===== src/rtl/circ_alloc_queue.sv =====
// rtl/circ_alloc_queue.sv - circular allocate/complete/retire tracker
// Registered head/tail/count with per-entry valid/done; payload lives outside.
module circ_alloc_queue #(
  parameter int DEPTH    = 8,
  parameter int ALLOC_W  = 2,
  parameter int CMPL_W   = 2,
  parameter int RETIRE_W = 2,
  parameter int IDX_W    = $clog2(DEPTH)
) (
  input  logic                         clk,
  input  logic                         rst_n,
  input  logic [ALLOC_W-1:0]           alloc_req,
  output logic [ALLOC_W-1:0]           alloc_gnt,
  output logic [ALLOC_W*IDX_W-1:0]     alloc_idx,
  input  logic [CMPL_W-1:0]            cmpl_vld,
  input  logic [CMPL_W*IDX_W-1:0]      cmpl_idx,
  input  logic                         retire_en,
  output logic [RETIRE_W-1:0]          retire_vld,
  output logic [RETIRE_W*IDX_W-1:0]    retire_idx,
  input  logic                         flush,
  output logic [DEPTH-1:0]             occupied,
  output logic [IDX_W:0]               count,
  output logic                         full,
  output logic                         empty
);

  localparam logic [IDX_W:0] DEPTH_C = (IDX_W+1)'(DEPTH);
  localparam logic [IDX_W:0] ONE_C   = (IDX_W+1)'(1);

  logic [IDX_W-1:0] head, tail;
  logic [DEPTH-1:0] valid, done;
  logic [DEPTH-1:0] valid_nxt, done_nxt;

  logic [ALLOC_W-1:0] req_run;
  logic [IDX_W:0]     n_req, n_gnt, n_ret, free_slots;
  logic               grant_ok;

  assign occupied   = valid;
  assign full       = (count == DEPTH_C);
  assign empty      = (count == '0);
  assign free_slots = DEPTH_C - count;

  // Only the unbroken run of requests from bit 0 counts.
  always_comb begin
    logic run;
    run     = 1'b1;
    n_req   = '0;
    req_run = '0;
    for (int k = 0; k < ALLOC_W; k++) begin
      run        = run & alloc_req[k];
      req_run[k] = run;
      if (run) n_req = n_req + ONE_C;
    end
  end

  assign grant_ok  = (n_req <= free_slots) && !flush;
  assign alloc_gnt = grant_ok ? req_run : '0;
  assign n_gnt     = grant_ok ? n_req : '0;

  always_comb begin
    for (int k = 0; k < ALLOC_W; k++)
      alloc_idx[k*IDX_W +: IDX_W] = tail + IDX_W'(k);
  end

  // Retire looks only at registered done, giving one cycle complete-to-retire.
  always_comb begin
    logic             ok;
    logic [IDX_W-1:0] ri;
    ok         = retire_en && !flush;
    n_ret      = '0;
    retire_vld = '0;
    retire_idx = '0;
    for (int k = 0; k < RETIRE_W; k++) begin
      ri                           = head + IDX_W'(k);
      retire_idx[k*IDX_W +: IDX_W] = ri;
      ok                           = ok & valid[ri] & done[ri];
      retire_vld[k]                = ok;
      if (ok) n_ret = n_ret + ONE_C;
    end
  end

  always_comb begin
    valid_nxt = valid;
    done_nxt  = done;
    for (int p = 0; p < CMPL_W; p++) begin
      if (cmpl_vld[p] && valid[cmpl_idx[p*IDX_W +: IDX_W]])
        done_nxt[cmpl_idx[p*IDX_W +: IDX_W]] = 1'b1;
    end
    for (int k = 0; k < ALLOC_W; k++) begin
      if (alloc_gnt[k]) begin
        valid_nxt[alloc_idx[k*IDX_W +: IDX_W]] = 1'b1;
        done_nxt[alloc_idx[k*IDX_W +: IDX_W]]  = 1'b0;
      end
    end
    for (int k = 0; k < RETIRE_W; k++) begin
      if (retire_vld[k]) begin
        valid_nxt[retire_idx[k*IDX_W +: IDX_W]] = 1'b0;
        done_nxt[retire_idx[k*IDX_W +: IDX_W]]  = 1'b0;
      end
    end
    if (flush) begin
      valid_nxt = '0;
      done_nxt  = '0;
    end
  end

  always_ff @(posedge clk or negedge rst_n) begin
    if (!rst_n) begin
      head  <= '0;
      tail  <= '0;
      count <= '0;
      valid <= '0;
      done  <= '0;
    end else begin
      valid <= valid_nxt;
      done  <= done_nxt;
      if (flush) begin
        head  <= '0;
        tail  <= '0;
        count <= '0;
      end else begin
        head  <= head + n_ret[IDX_W-1:0];
        tail  <= tail + n_gnt[IDX_W-1:0];
        count <= count + n_gnt - n_ret;
      end
    end
  end

endmodule


===== config.mk =====
export PLATFORM = ihp-sg13g2
export DESIGN_NAME = circ_alloc_queue
export DESIGN_NICKNAME = d
export VERILOG_FILES = /design/src/rtl/circ_alloc_queue.sv
export SDC_FILE = /design/constraint.sdc
export NUM_CORES = 1
export LEC_CHECK = 0
export ABC_AREA = 1
export BUFFER_PORTS_ARGS = -buffer_cell sg13g2_buf_1
export CORE_UTILIZATION = 50
export CTS_BUF_LIST = sg13g2_buf_8 sg13g2_buf_16
export DETAILED_ROUTE_END_ITERATION = 10
export PLACE_DENSITY_LB_ADDON = 0.12
export SYNTH_ARGS = -nofsm -noshare
export SYNTH_HDL_FRONTEND = slang
export SYNTH_SLANG_ARGS = --single-unit

===== constraint.sdc =====
create_clock -name clk -period 3.4 [get_ports clk]
set_clock_uncertainty 0.2 [all_clocks]
set_input_delay 0.17 -clock clk [delete_from_list [all_inputs] [get_ports clk]]
set_output_delay 0.17 -clock clk [all_outputs]
set_load 0.02 [all_outputs]

* Word-level counts from Yosys, hierarchy flattened
Index checks and enable logic that the tools add are counted.
** Operators by class
- $add $sub $neg :: 9
- Magnitude comparators :: 13
- Eq/ne operators :: 1
- Muxes and demuxes :: 45
- Bitwise gates (word level) :: 19
- Reduce and logical (&&, ||, !) cells :: 12
** Operators with widths (number)
- $mux 8 :: 12
- $and 8x8->8 :: 6
- $not 8->8 :: 4
- $or 8x8->8 :: 4
- $lt 3x4->1 const B :: 6
- $bmux 1 s3 :: 6
- $demux 1 s3 :: 6
- $ge 3x1->1 const B :: 6
- $mux 1 :: 14
- $mux 4 :: 3
- $logic_and 1x1->1 :: 10
- $add 3x1->3 const B :: 2
- $add 3x3->3 :: 2
- $mux 3 :: 2
- $and 1x1->1 :: 5
- $add 4x1->4 const B :: 1
- $add 4x4->4 :: 1
- $eq 4x4->1 const B :: 1
- $le 4x4->1 :: 1
- $logic_not 4->1 :: 1
- $mux 2 :: 2
- $sub 4x4->4 :: 1
- $sub 4x4->4 const A :: 1
- $add 1x1->2 const B :: 1
- $logic_not 1->1 :: 1
** Storage, ports and cells
- Register bits :: 26
- Output and inout port bits :: 30
- Logic and storage cells :: 104

* Logic depth before layout (Yosys ltp)
Gate-level depths: netlist (run 1).
- Depth after elaboration :: 17
- Depth in mapped cells :: 18
- Depth with buffers taken out :: 18

* Least setup slack after synthesis (run 1)
No wires, ideal clock.
- Path type :: reg2reg
- Start point :: reg head[1]
- End point :: reg count[3]
- Setup time :: 0.118 ns
- Arrival time :: 1.569 ns
- Required time :: 3.082 ns
- Path slack :: 1.513 ns
- Stages on the path, launching flop included :: 15
- Path buffers :: 0
- Clock period less this slack :: 1.887 ns
- Path through :: dfrbpq_1 -> nand2_2 -> xnor2_1 -> nor2_1 -> nand2_1 -> nand2_2 -> inv_1 -> nand2_2 -> nor2_1 -> nand3_1 -> a21oi_2 -> nand2_2 -> nand2_1 -> nand2b_2 -> nor2b_2
** RTL lines
- start: declaration :: line 30 : logic [IDX_W-1:0] head, tail;
- start signal: assignment :: line 122 : head <= head + n_ret[IDX_W-1:0];
- $add 3x1->3 * :: line 74 : ri = head + IDX_W'(k);
- named net retire_idx[5] :: line 19 : output logic [RETIRE_W*IDX_W-1:0] retire_idx,
- $bmux 1 s3 :: line 76 : ok = ok & valid[ri] & done[ri];
- $mux 1 (not written as such) :: line 76
- $and 1x1->1 :: line 76
- $and 1x1->1 * :: line 76
- $mux 4 * :: line 78 : if (ok) n_ret = n_ret + ONE_C;
- $sub 4x4->4 * :: line 124 : count <= count + n_gnt - n_ret;
- $mux 4 * :: line 117 : if (flush) begin
- end signal: assignment :: line 124
- end: declaration :: line 22 : output logic [IDX_W:0] count,
The timed path passes the listed nets; every way through them passes the cells marked *. The select of a mux whose other input is x is not followed.

* Worst setup path after layout (run 1)
- Start point :: reg head[1]
- End point :: reg count[3]
** Between the ends
- Longest elaborated chain between the ends :: 9
** RTL lines (line)
- $bmux 1 s3 :: 76
- $mux 1 (not written as such) :: 76
- $and 1x1->1 (2 in a row) :: 76
- $mux 1 or $and 1x1->1 (tied branches) :: 78, 76
- $add 4x1->4 or $and 1x1->1 (tied branches) :: 78, 76
- $mux 4 * :: 78
- $sub 4x4->4 * :: 124
- $mux 4 * :: 117
Every way passes the cells marked *; elsewhere a longest branch is shown, timed or not. The select of a mux whose other input is x is not followed.

==> flow_summary.ini, run 1 <==
[yosys]
synthDistinctLibCells = 27
syn_area_sq_um = 3447
yosysSeqAreaShare = 0.3695
postSynthCellCount = 282
yosys_warnings = 1
synthesis.nets = 296
syn_avg_cell_area_sq_um = 12.22
synth-seq-cells = 26

[clocking]
hold_buffers = 0
cts.sinks = 26
clk_latency_ps = 140
tritoncts = built
h-tree-depth = 2
clk_pin_slew_worst_paths_ps = 30
cts_setup_buffers = 0
cts_root_buffer = buf_8
cts_buffer_depth = 2
cts-buffers-inserted = 5
cts_resized = 0

[setup_path]
critPathArrivalTime_ps = 1790
cp-end-kind = flop
worstPathRequired_ps = 3230
cp_max_fo = 8
critical_path_class = flop to flop
reg2regPathDepth = 15
startpoint_type = flop

[timing]
min_period_ps = 1957
setup_viol = 0
whs_ps = 32.91
setup-tns-final_ps = 0
finalCritPeriodShare = 0.5755
slew_headroom = 0.8968
hold_viol = 0
drv_slew = 0
drv_fanout = 0
rsz0062_at_grt = false
max_freq_mhz = 511.1
worst_pin_slew_ps = 258.9

[floorplan]
design.die.area_sq_um = 13930
initial_utilization = 0.5260
n_tap_cell = 0
die-height_um = 118.0
pin_count = 44
row_count = 21
die_x_um = 118.0
core_area_sq_um = 6554

[global_route]
grt_pass1_vias = 1998
grt_pass1_wl_um = 12050
grt_max_degree = 9
grt_antenna_before_repair = 0
gr-usage-all-layers = 0.07588
overflow = 0

[drt]
first_pass_iters = 4
wl_um = 7551
ant_nets = 0
dr.first_iter.drc_count = 112
routedWlPerCell_um = 22.47
routed_via_density = 6.060
vias = 2036
drc = 0

[pwr]
power_density_nw_per_um2 = 189.0
p_leak_nw = 171.3
vdd_ir_drop_max_uv = 2779

[place]
port_buffers = 43
place_inst = 329
place_congestion = 0.5135
place_hpwl_um = 6159
placed_area_sq_um = 3772

[worst_hold_path]
holdPathStages = 2
hold_class = input port to flop

[layout]
drive_above_1_share = 0.06250
fill_cells = 412
diodes = 0
nets = 350
final_area_sq_um = 3901
layout.cells.non_filler = 336
area_growth_pct = 13.16

[outcome]
status = finished, final reports clean

[job]
cap_violations = 0
## cells in the mapped netlist
cell type / number / area, sq um
dfrbpq_1: 26 / 1274
nand2b_1: 3 / 27.22
and2_1: 2 / 18.14
nor2b_2: 1 / 12.70
nand2b_2: 1 / 14.52
inv_1: 46 / 250.4
inv_4: 2 / 21.77
a22oi_1: 7 / 75.94
a21oi_2: 1 / 14.52
nand3_1: 15 / 136.1
a221oi_1: 7 / 101.6
nand4_1: 6 / 65.32
o21ai_1: 14 / 127.0
or2_1: 1 / 9.072
buf_8: 1 / 23.59
buf_1: 1 / 7.258
nand2_2: 6 / 65.32
nor2b_1: 5 / 45.36
xnor2_1: 3 / 43.55
nor2_2: 4 / 43.55
nor3_2: 1 / 16.33
nor3_1: 18 / 163.3
nor2_1: 25 / 181.4
nand2_1: 54 / 391.9
nor4_1: 3 / 32.66
a21oi_1: 23 / 208.7
a21o_1: 6 / 76.20
## per-layer routing
metal / global-route usage / vias up / routed length [um]
Metal5: 0 / - / 0
Metal4: 0 / 0 / 256
Metal3: 0.1224 / 54 / 3470
Metal2: 0.1893 / 912 / 3824
Metal1: - / 1070 / -
## final cells by class
type	count	area, sq um	area share
Sequential cell	26	1274	0.3265
Clock buffer	5	117.9	0.03023
Inverter	48	272.2	0.06977
Multi-Input combinational cell	206	1871	0.4795
Timing Repair Buffer	49	355.6	0.09116
Clock inverter	2	10.89	0.002791
## logic make-up (layout without fill, tap and decap cells)
logic type      after synthesis  in the layout  synth area share
xor+xnor                      3              3           0.01263
buf+inv                      50            104           0.08790
flops                        26             26            0.3695
simple gates                145            145            0.3548
compound gates               58             58            0.1752
## flip-flops by register name, summed over array words and instances, names as in the netlist
signal and count:
head 3, done 8, count 4, tail 3, occupied 8
## through the flow
stage               utilization  worst slack, ps  total power [W]
floorplan                     -             1513        0.0005151
global placement         0.5756             1446        0.0005534
detailed placement       0.5756             1451        0.0005546
CTS                      0.5952             1438        0.0007400
global route             0.5952             1254        0.0007667
finish                   0.5952             1443        0.0007374
## cell usage in the layout, fill, tap and decap left out, types with 7 or more instances in the layout
| master | synthesis | final |
|---|---|---|
| nand2_1 | 54 | 54 |
| a21oi_1 | 23 | 23 |
| dfrbpq_1 | 26 | 26 |
| nor2_1 | 25 | 25 |
| o21ai_1 | 14 | 14 |
| a22oi_1 | 7 | 7 |
| buf_1 | 1 | 49 |
| nor3_1 | 18 | 18 |
| inv_1 | 46 | 48 |
| a221oi_1 | 7 | 7 |
| nand3_1 | 15 | 15 |
## power breakdown
| group | internal [W] | total (W) | switching (W) |
|---|---|---|---|
| Combinational | 0.0000372 | 0.000106 | 0.0000689 |
| Clock | 0.000110 | 0.000187 | 0.0000768 |
| Sequential | 0.000433 | 0.000444 | 0.0000109 |
| Total | 0.000581 | 0.000737 | 0.000157 |
## critical path: stages, from the launching register on
cell and delay, ps:
dfrbpq_1 300, inv_4 50, nor2_2 150, a21oi_1 100
nor2b_1 100, nor3_2 170, nand2_1 140, nand2_1 80
nand2_1 70, nand2_2 40, nand3_1 100, a21oi_2 110
nand2_2 60, nand2_1 50, nand2b_2 40, nor2b_2 80
## path summary, 6_finish.rpt
path                            slack, ps          end     from
worst max-delay path                 1440     count[3]  head[1]
worst min-delay path                   30     count[0]    flush
worst max register to register       1440     count[3]  head[1]
worst min register to register        110      done[4]  done[4]
max in group asynchronous            2400  occupied[0]    rst_n
min in group asynchronous             150      tail[1]    rst_n
Power figures use the tool's default switching activity.
==> run 2, diff against run 1 <==
==> constraint.sdc (replaced) <==
create_clock -name clk -period 1.65 [get_ports clk]
set_clock_uncertainty 0.2 [all_clocks]
set_input_delay 0.0825 -clock clk [delete_from_list [all_inputs] [get_ports clk]]
set_output_delay 0.0825 -clock clk [all_outputs]
set_load 0.02 [all_outputs]
==> flow_summary.ini, run 2 (synthesis gave the netlist of run 1 again) <==
[floorplan]
die-height_um = 118.0
row_count = 21
core_area_sq_um = 6554
initial_utilization = 0.5260
design.die.area_sq_um = 13930
die_x_um = 118.0
pin_count = 44
n_tap_cell = 0

[job]
cap_violations = 0

[setup_path]
startpoint_type = flop
cp_max_fo = 6
cp_cell_sequence = inv_4 > nor2_2 > buf_2 > a22oi_1 > nand2_2 > nand2_2 > nand2_2 > nand3_1 > nand3_1 > nand3_1 > a21oi_2 > nand2_2 > nand2_1 > nand2b_2 > nor2b_2
critical_path_class = flop to flop
timing.rr.end = count[3]
reg2regPathDepth = 15
slowest_stage = dfrbpq_2
critPathTopFamily = simple AND/OR/NAND/NOR gates
worstPathRequired_ps = 1480
critPathArrivalTime_ps = 1610
cpPeakStageDelay_ps = 240
r2r_slack_ps = -130
crit_buf_inv = 2
rr_startpoint = head[1]
crit_path_frequent_cell = nand2_2
cp-end-kind = flop

[layout]
drive_above_1_share = 0.1392
final_common_cell = buf_1
nets = 408
mostFrequentLayoutCells = 97 x buf_1, 46 x inv_1, 46 x nand2_1
fill_cells = 368
area_growth_pct = 28.95
diodes = 0
final_area_sq_um = 4445

[global_route]
overflow = 0
gr-usage-all-layers = 0.08214
grt_antenna_before_repair = 0
grt_pass1_wl_um = 12950
grt_max_degree = 9
grt_pass1_vias = 2140

[pwr]
clkPwrFrac = 0.251
swShare = 0.2154
p_sw_w = 0.0003323
p_int_w = 0.001210
pwr-share-comb = 0.158
power_density_nw_per_um2 = 347.0
pwr-share-seq = 0.590
p_leak_nw = 148.4
vdd_ir_drop_max_uv = 4597

[timing]
setup_viol = 4
whs_ps = 25.66
drv_fanout = 0
fin_ws_ps = -129.6
slew_headroom = 0.9021
hold_viol = 0
finalCritPeriodShare = 1.079
max_freq_mhz = 561.9
rsz0062_at_grt = true
drv_slew = 0
min_period_ps = 1780
worst_pin_slew_ps = 245.6

[clocking]
cts_buffer_depth = 2
clk_pin_slew_worst_paths_ps = 30
h-tree-depth = 2
clk_latency_ps = 140
cts-buffers-inserted = 5
cts.sinks = 26
tritoncts = built
cts_root_buffer = buf_8

[drt]
routedWlPerCell_um = 21.15
ant_nets = 0
first_pass_iters = 4
wl_um = 8356
routed_via_density = 5.641
drc = 0
vias = 2228
dr.first_iter.drc_count = 136

[worst_hold_path]
hold_class = input port to asynchronous set/reset pin

[place]
port_buffers = 43
place_hpwl_um = 6626
placed_area_sq_um = 4091
place_congestion = 0.4956

[outcome]
status = complete, but fails checks
violations = negative setup slack
## run 2: cell types whose count changed in the layout (fill, tap and decap cells not counted), moves of 3 or more
cell     before  now
buf_1        49   97
buf_2         0    9
nor2_1       25   18
inv_2         0    3
nand2_2       6   14
nand2_1      54   46
nor2_2        4   11
## run 2: worst max path at each step
stage	start	endpoint	slack (ps)	cells after the start
floorplan	head[1]	count[3]	-100	14
global placement	head[0]	count[3]	-30	15
detailed placement	head[1]	count[2]	-90	16
CTS	head[0]	count[2]	-90	13
global route	head[1]	count[2]	-270	14
finish	head[1]	count[3]	-130	15
## run 2: area by class of cell
class	instances	area, sq um	area share
clock buffer	5	117.9	0.02653
timing repair buffer	107	802.0	0.1804
inverter	48	277.6	0.06245
multi-input combinational	206	1954	0.4396
sequential	26	1277	0.2873
clock inverter	3	16.33	0.003673
## run 2: repair_timing
item	CTS	global route
hold endpoints to repair	1	0
pin swaps	16	21
setup buffers	11	10
hold buffers	1	0
gates cloned	0	0
resized for setup	10	17
setup endpoints to repair	4	17
## run 2: power by group through the flow
stage / logic [W] / clock network (W) / registers (W)
finish: 0.000244 / 0.000388 / 0.000910
global route: 0.000270 / 0.000421 / 0.000913
CTS: 0.000241 / 0.000394 / 0.000910
detailed placement: 0.000235 / 0 / 0.000918
global placement: 0.000231 / 0 / 0.000917
floorplan: 0.000130 / 0 / 0.000932
## run 2: through the flow
| stage | utilization | power (W) | cells | worst slack [ps] | setup TNS, ps |
|---|---|---|---|---|---|
| 2_1_floorplan | - | 0.001062 | 282 | -103.3 | -159.0 |
| 3_3_place_gp | 0.6243 | 0.001148 | 371 | -29.94 | -55.25 |
| 3_5_place_dp | 0.6243 | 0.001153 | 371 | -94.45 | -228.7 |
| 4_1_cts | 0.6622 | 0.001545 | 389 | -94.31 | -266.9 |
| 5_1_grt | 0.6783 | 0.001603 | 395 | -272.5 | -1639 |
| 6_report | 0.6783 | 0.001543 | 395 | -129.6 | -374.5 |
## run 2: metal layers
| layer | global-route usage | wire [um] | up-vias |
|---|---|---|---|
| Metal1 | - | - | 1190 |
| Metal2 | 0.2116 | 4229 | 962 |
| Metal3 | 0.1257 | 3573 | 76 |
| Metal4 | 0.002392 | 554 | 0 |
| Metal5 | 0 | 0 | - |
==> run 3, diff against run 2 <==
--- a/config.mk
+++ b/config.mk
@@ -7,7 +7,7 @@
 export LEC_CHECK = 0
 export ABC_AREA = 1
 export BUFFER_PORTS_ARGS = -buffer_cell sg13g2_buf_1
-export CORE_UTILIZATION = 50
+export CORE_UTILIZATION = 51
 export CTS_BUF_LIST = sg13g2_buf_8 sg13g2_buf_16
 export DETAILED_ROUTE_END_ITERATION = 10
 export PLACE_DENSITY_LB_ADDON = 0.12
==> flow_summary.ini, run 3 (synthesis gave the netlist of run 1 again) <==
[global_route]
use_metal2 = 0.2079
top_usage_layer = Metal2
grtUsagemetal3 = 0.1301
grt_pass1_vias = 2181
grt_max_degree = 9
gr-usage-all-layers = 0.08199
grt_use_metal4 = 0
grt_antenna_before_repair = 0
overflow = 0
grt_pass1_wl_um = 12890

[setup_path]
critPathArrivalTime_ps = 1570
slowest_stage = dfrbpq_2
r2r_slack_ps = -100
cp-end-kind = flop
reg2regPathDepth = 15
crit_buf_inv = 1
cpPeakStageDelay_ps = 230
cp_cell_sequence = nor2_2 > nand2_1 > nand2_1 > nor2_1 > nor2_1 > nor3_2 > nand2_2 > nand2_2 > nand2_1 > nand2_2 > nand3_1 > a21oi_2 > buf_1 > o21ai_1 > a21oi_1
worstPathRequired_ps = 1480
startpoint_type = flop
cp_max_fo = 6
critPathTopFamily = simple AND/OR/NAND/NOR gates
path_depth = 15
critical_path_class = flop to flop

[place]
port_buffers = 43
place_hpwl_um = 6368
place_congestion = 0.5080
placed_area_sq_um = 4091

[layout]
nets = 403
diodes = 0
final_area_sq_um = 4373
mostFrequentLayoutCells = 96 x buf_1, 52 x nand2_1, 46 x inv_1
area_growth_pct = 26.84
drive_above_1_share = 0.1051
postLayoutCoreUtil = 0.6751
final_common_cell = buf_1

[clocking]
h-tree-depth = 2
cts_root_buffer = buf_8
cts.sinks = 26
cts-buffers-inserted = 5
clk_pin_slew_worst_paths_ps = 30
cts_buffer_depth = 2
tritoncts = built
clk_latency_ps = 150

[timing]
finalCritPeriodShare = 1.060
fin_ws_ps = -99.05
min_period_ps = 1749
max_freq_mhz = 571.7
setup_viol = 6
drv_fanout = 0
slew_headroom = 0.8995
whs_ps = 35.85
hold_viol = 0
worst_pin_slew_ps = 251.9
drv_slew = 0
rsz0062_at_grt = true

[pwr]
p_leak_nw = 145.4
power_density_nw_per_um2 = 354.5
vdd_ir_drop_max_uv = 4200

[floorplan]
design.die.area_sq_um = 13740
n_tap_cell = 0
core_area_sq_um = 6477
die_x_um = 117.2
die-height_um = 117.2
pin_count = 44
initial_utilization = 0.5322
row_count = 21

[worst_hold_path]
hold_class = input port to flop
holdPathStages = 3

[drt]
routedWlPerCell_um = 20.59
drc = 0
first_pass_iters = 4
wl_um = 8031
ant_nets = 0
routed_via_density = 5.677
dr.first_iter.drc_count = 163
vias = 2214

[job]
cap_violations = 0

[outcome]
violations = negative setup slack
status = complete, but fails checks
-- run 3: per-layer routing --
layer / vias up / wire length, um
Metal1: 1175 / -
Metal2: 979 / 4265
Metal3: 56 / 3472
Metal4: 4 / 273
Metal5: - / 20
-- run 3: path summary, 6_finish.rpt --
path	end	from
max reg2reg	count[2]	head[0]
min reg2reg	done[4]	done[4]
min	done[3]	cmpl_idx[1]
max in group asynchronous	done[0]	rst_n
min in group asynchronous	done[5]	rst_n
max	count[2]	head[0]
-- run 3: stage by stage --
step,setup TNS [ps],setup slack (ps),total power [W],std cells
after floorplan,-159.0,-103.3,0.001062,282
after global routing,-1482,-257.4,0.001606,390
final,-445.4,-99.05,0.001550,390
after CTS,-193.3,-47.51,0.001546,386
after detailed placement,-106.0,-51.83,0.001151,371
after global placement,-79.79,-40.79,0.001148,371
-- run 3: power breakdown --
| part | internal, W | switching [W] |
|---|---|---|
| sequential | 0.000892 | 0.0000180 |
| clock | 0.000230 | 0.000166 |
| combinational | 0.0000905 | 0.000153 |
| total | 0.00121 | 0.000338 |
-- run 3: cell type report --
class,instances,area (sq um)
multi-input cells,206,1911
repair buffers,102,772.9
fillers,372,2105
clock buffers,5,117.9
flip-flops and latches,26,1277
inverters,48,277.6
clock inverters,3,16.33
-- run 3: repair_timing --
item,4_1_cts,5_1_grt
pin swaps,6,10
setup buffers,6,4
hold buffers,1,0
endpoints found under the setup margin,3,20
endpoints found under the hold margin,3,0
gates resized for setup,3,11
-- run 3: worst register-to-register path: stages (launching register included) --
cell      delay (ps)
dfrbpq_2         230
nor2_2            90
nand2_1           50
nand2_1           60
nor2_1            80
nor2_1            50
nor3_2           150
nand2_2           90
nand2_2           50
nand2_1           70
nand2_2           40
nand3_1          140
a21oi_2          100
buf_1            100
o21ai_1           60
a21oi_1           60
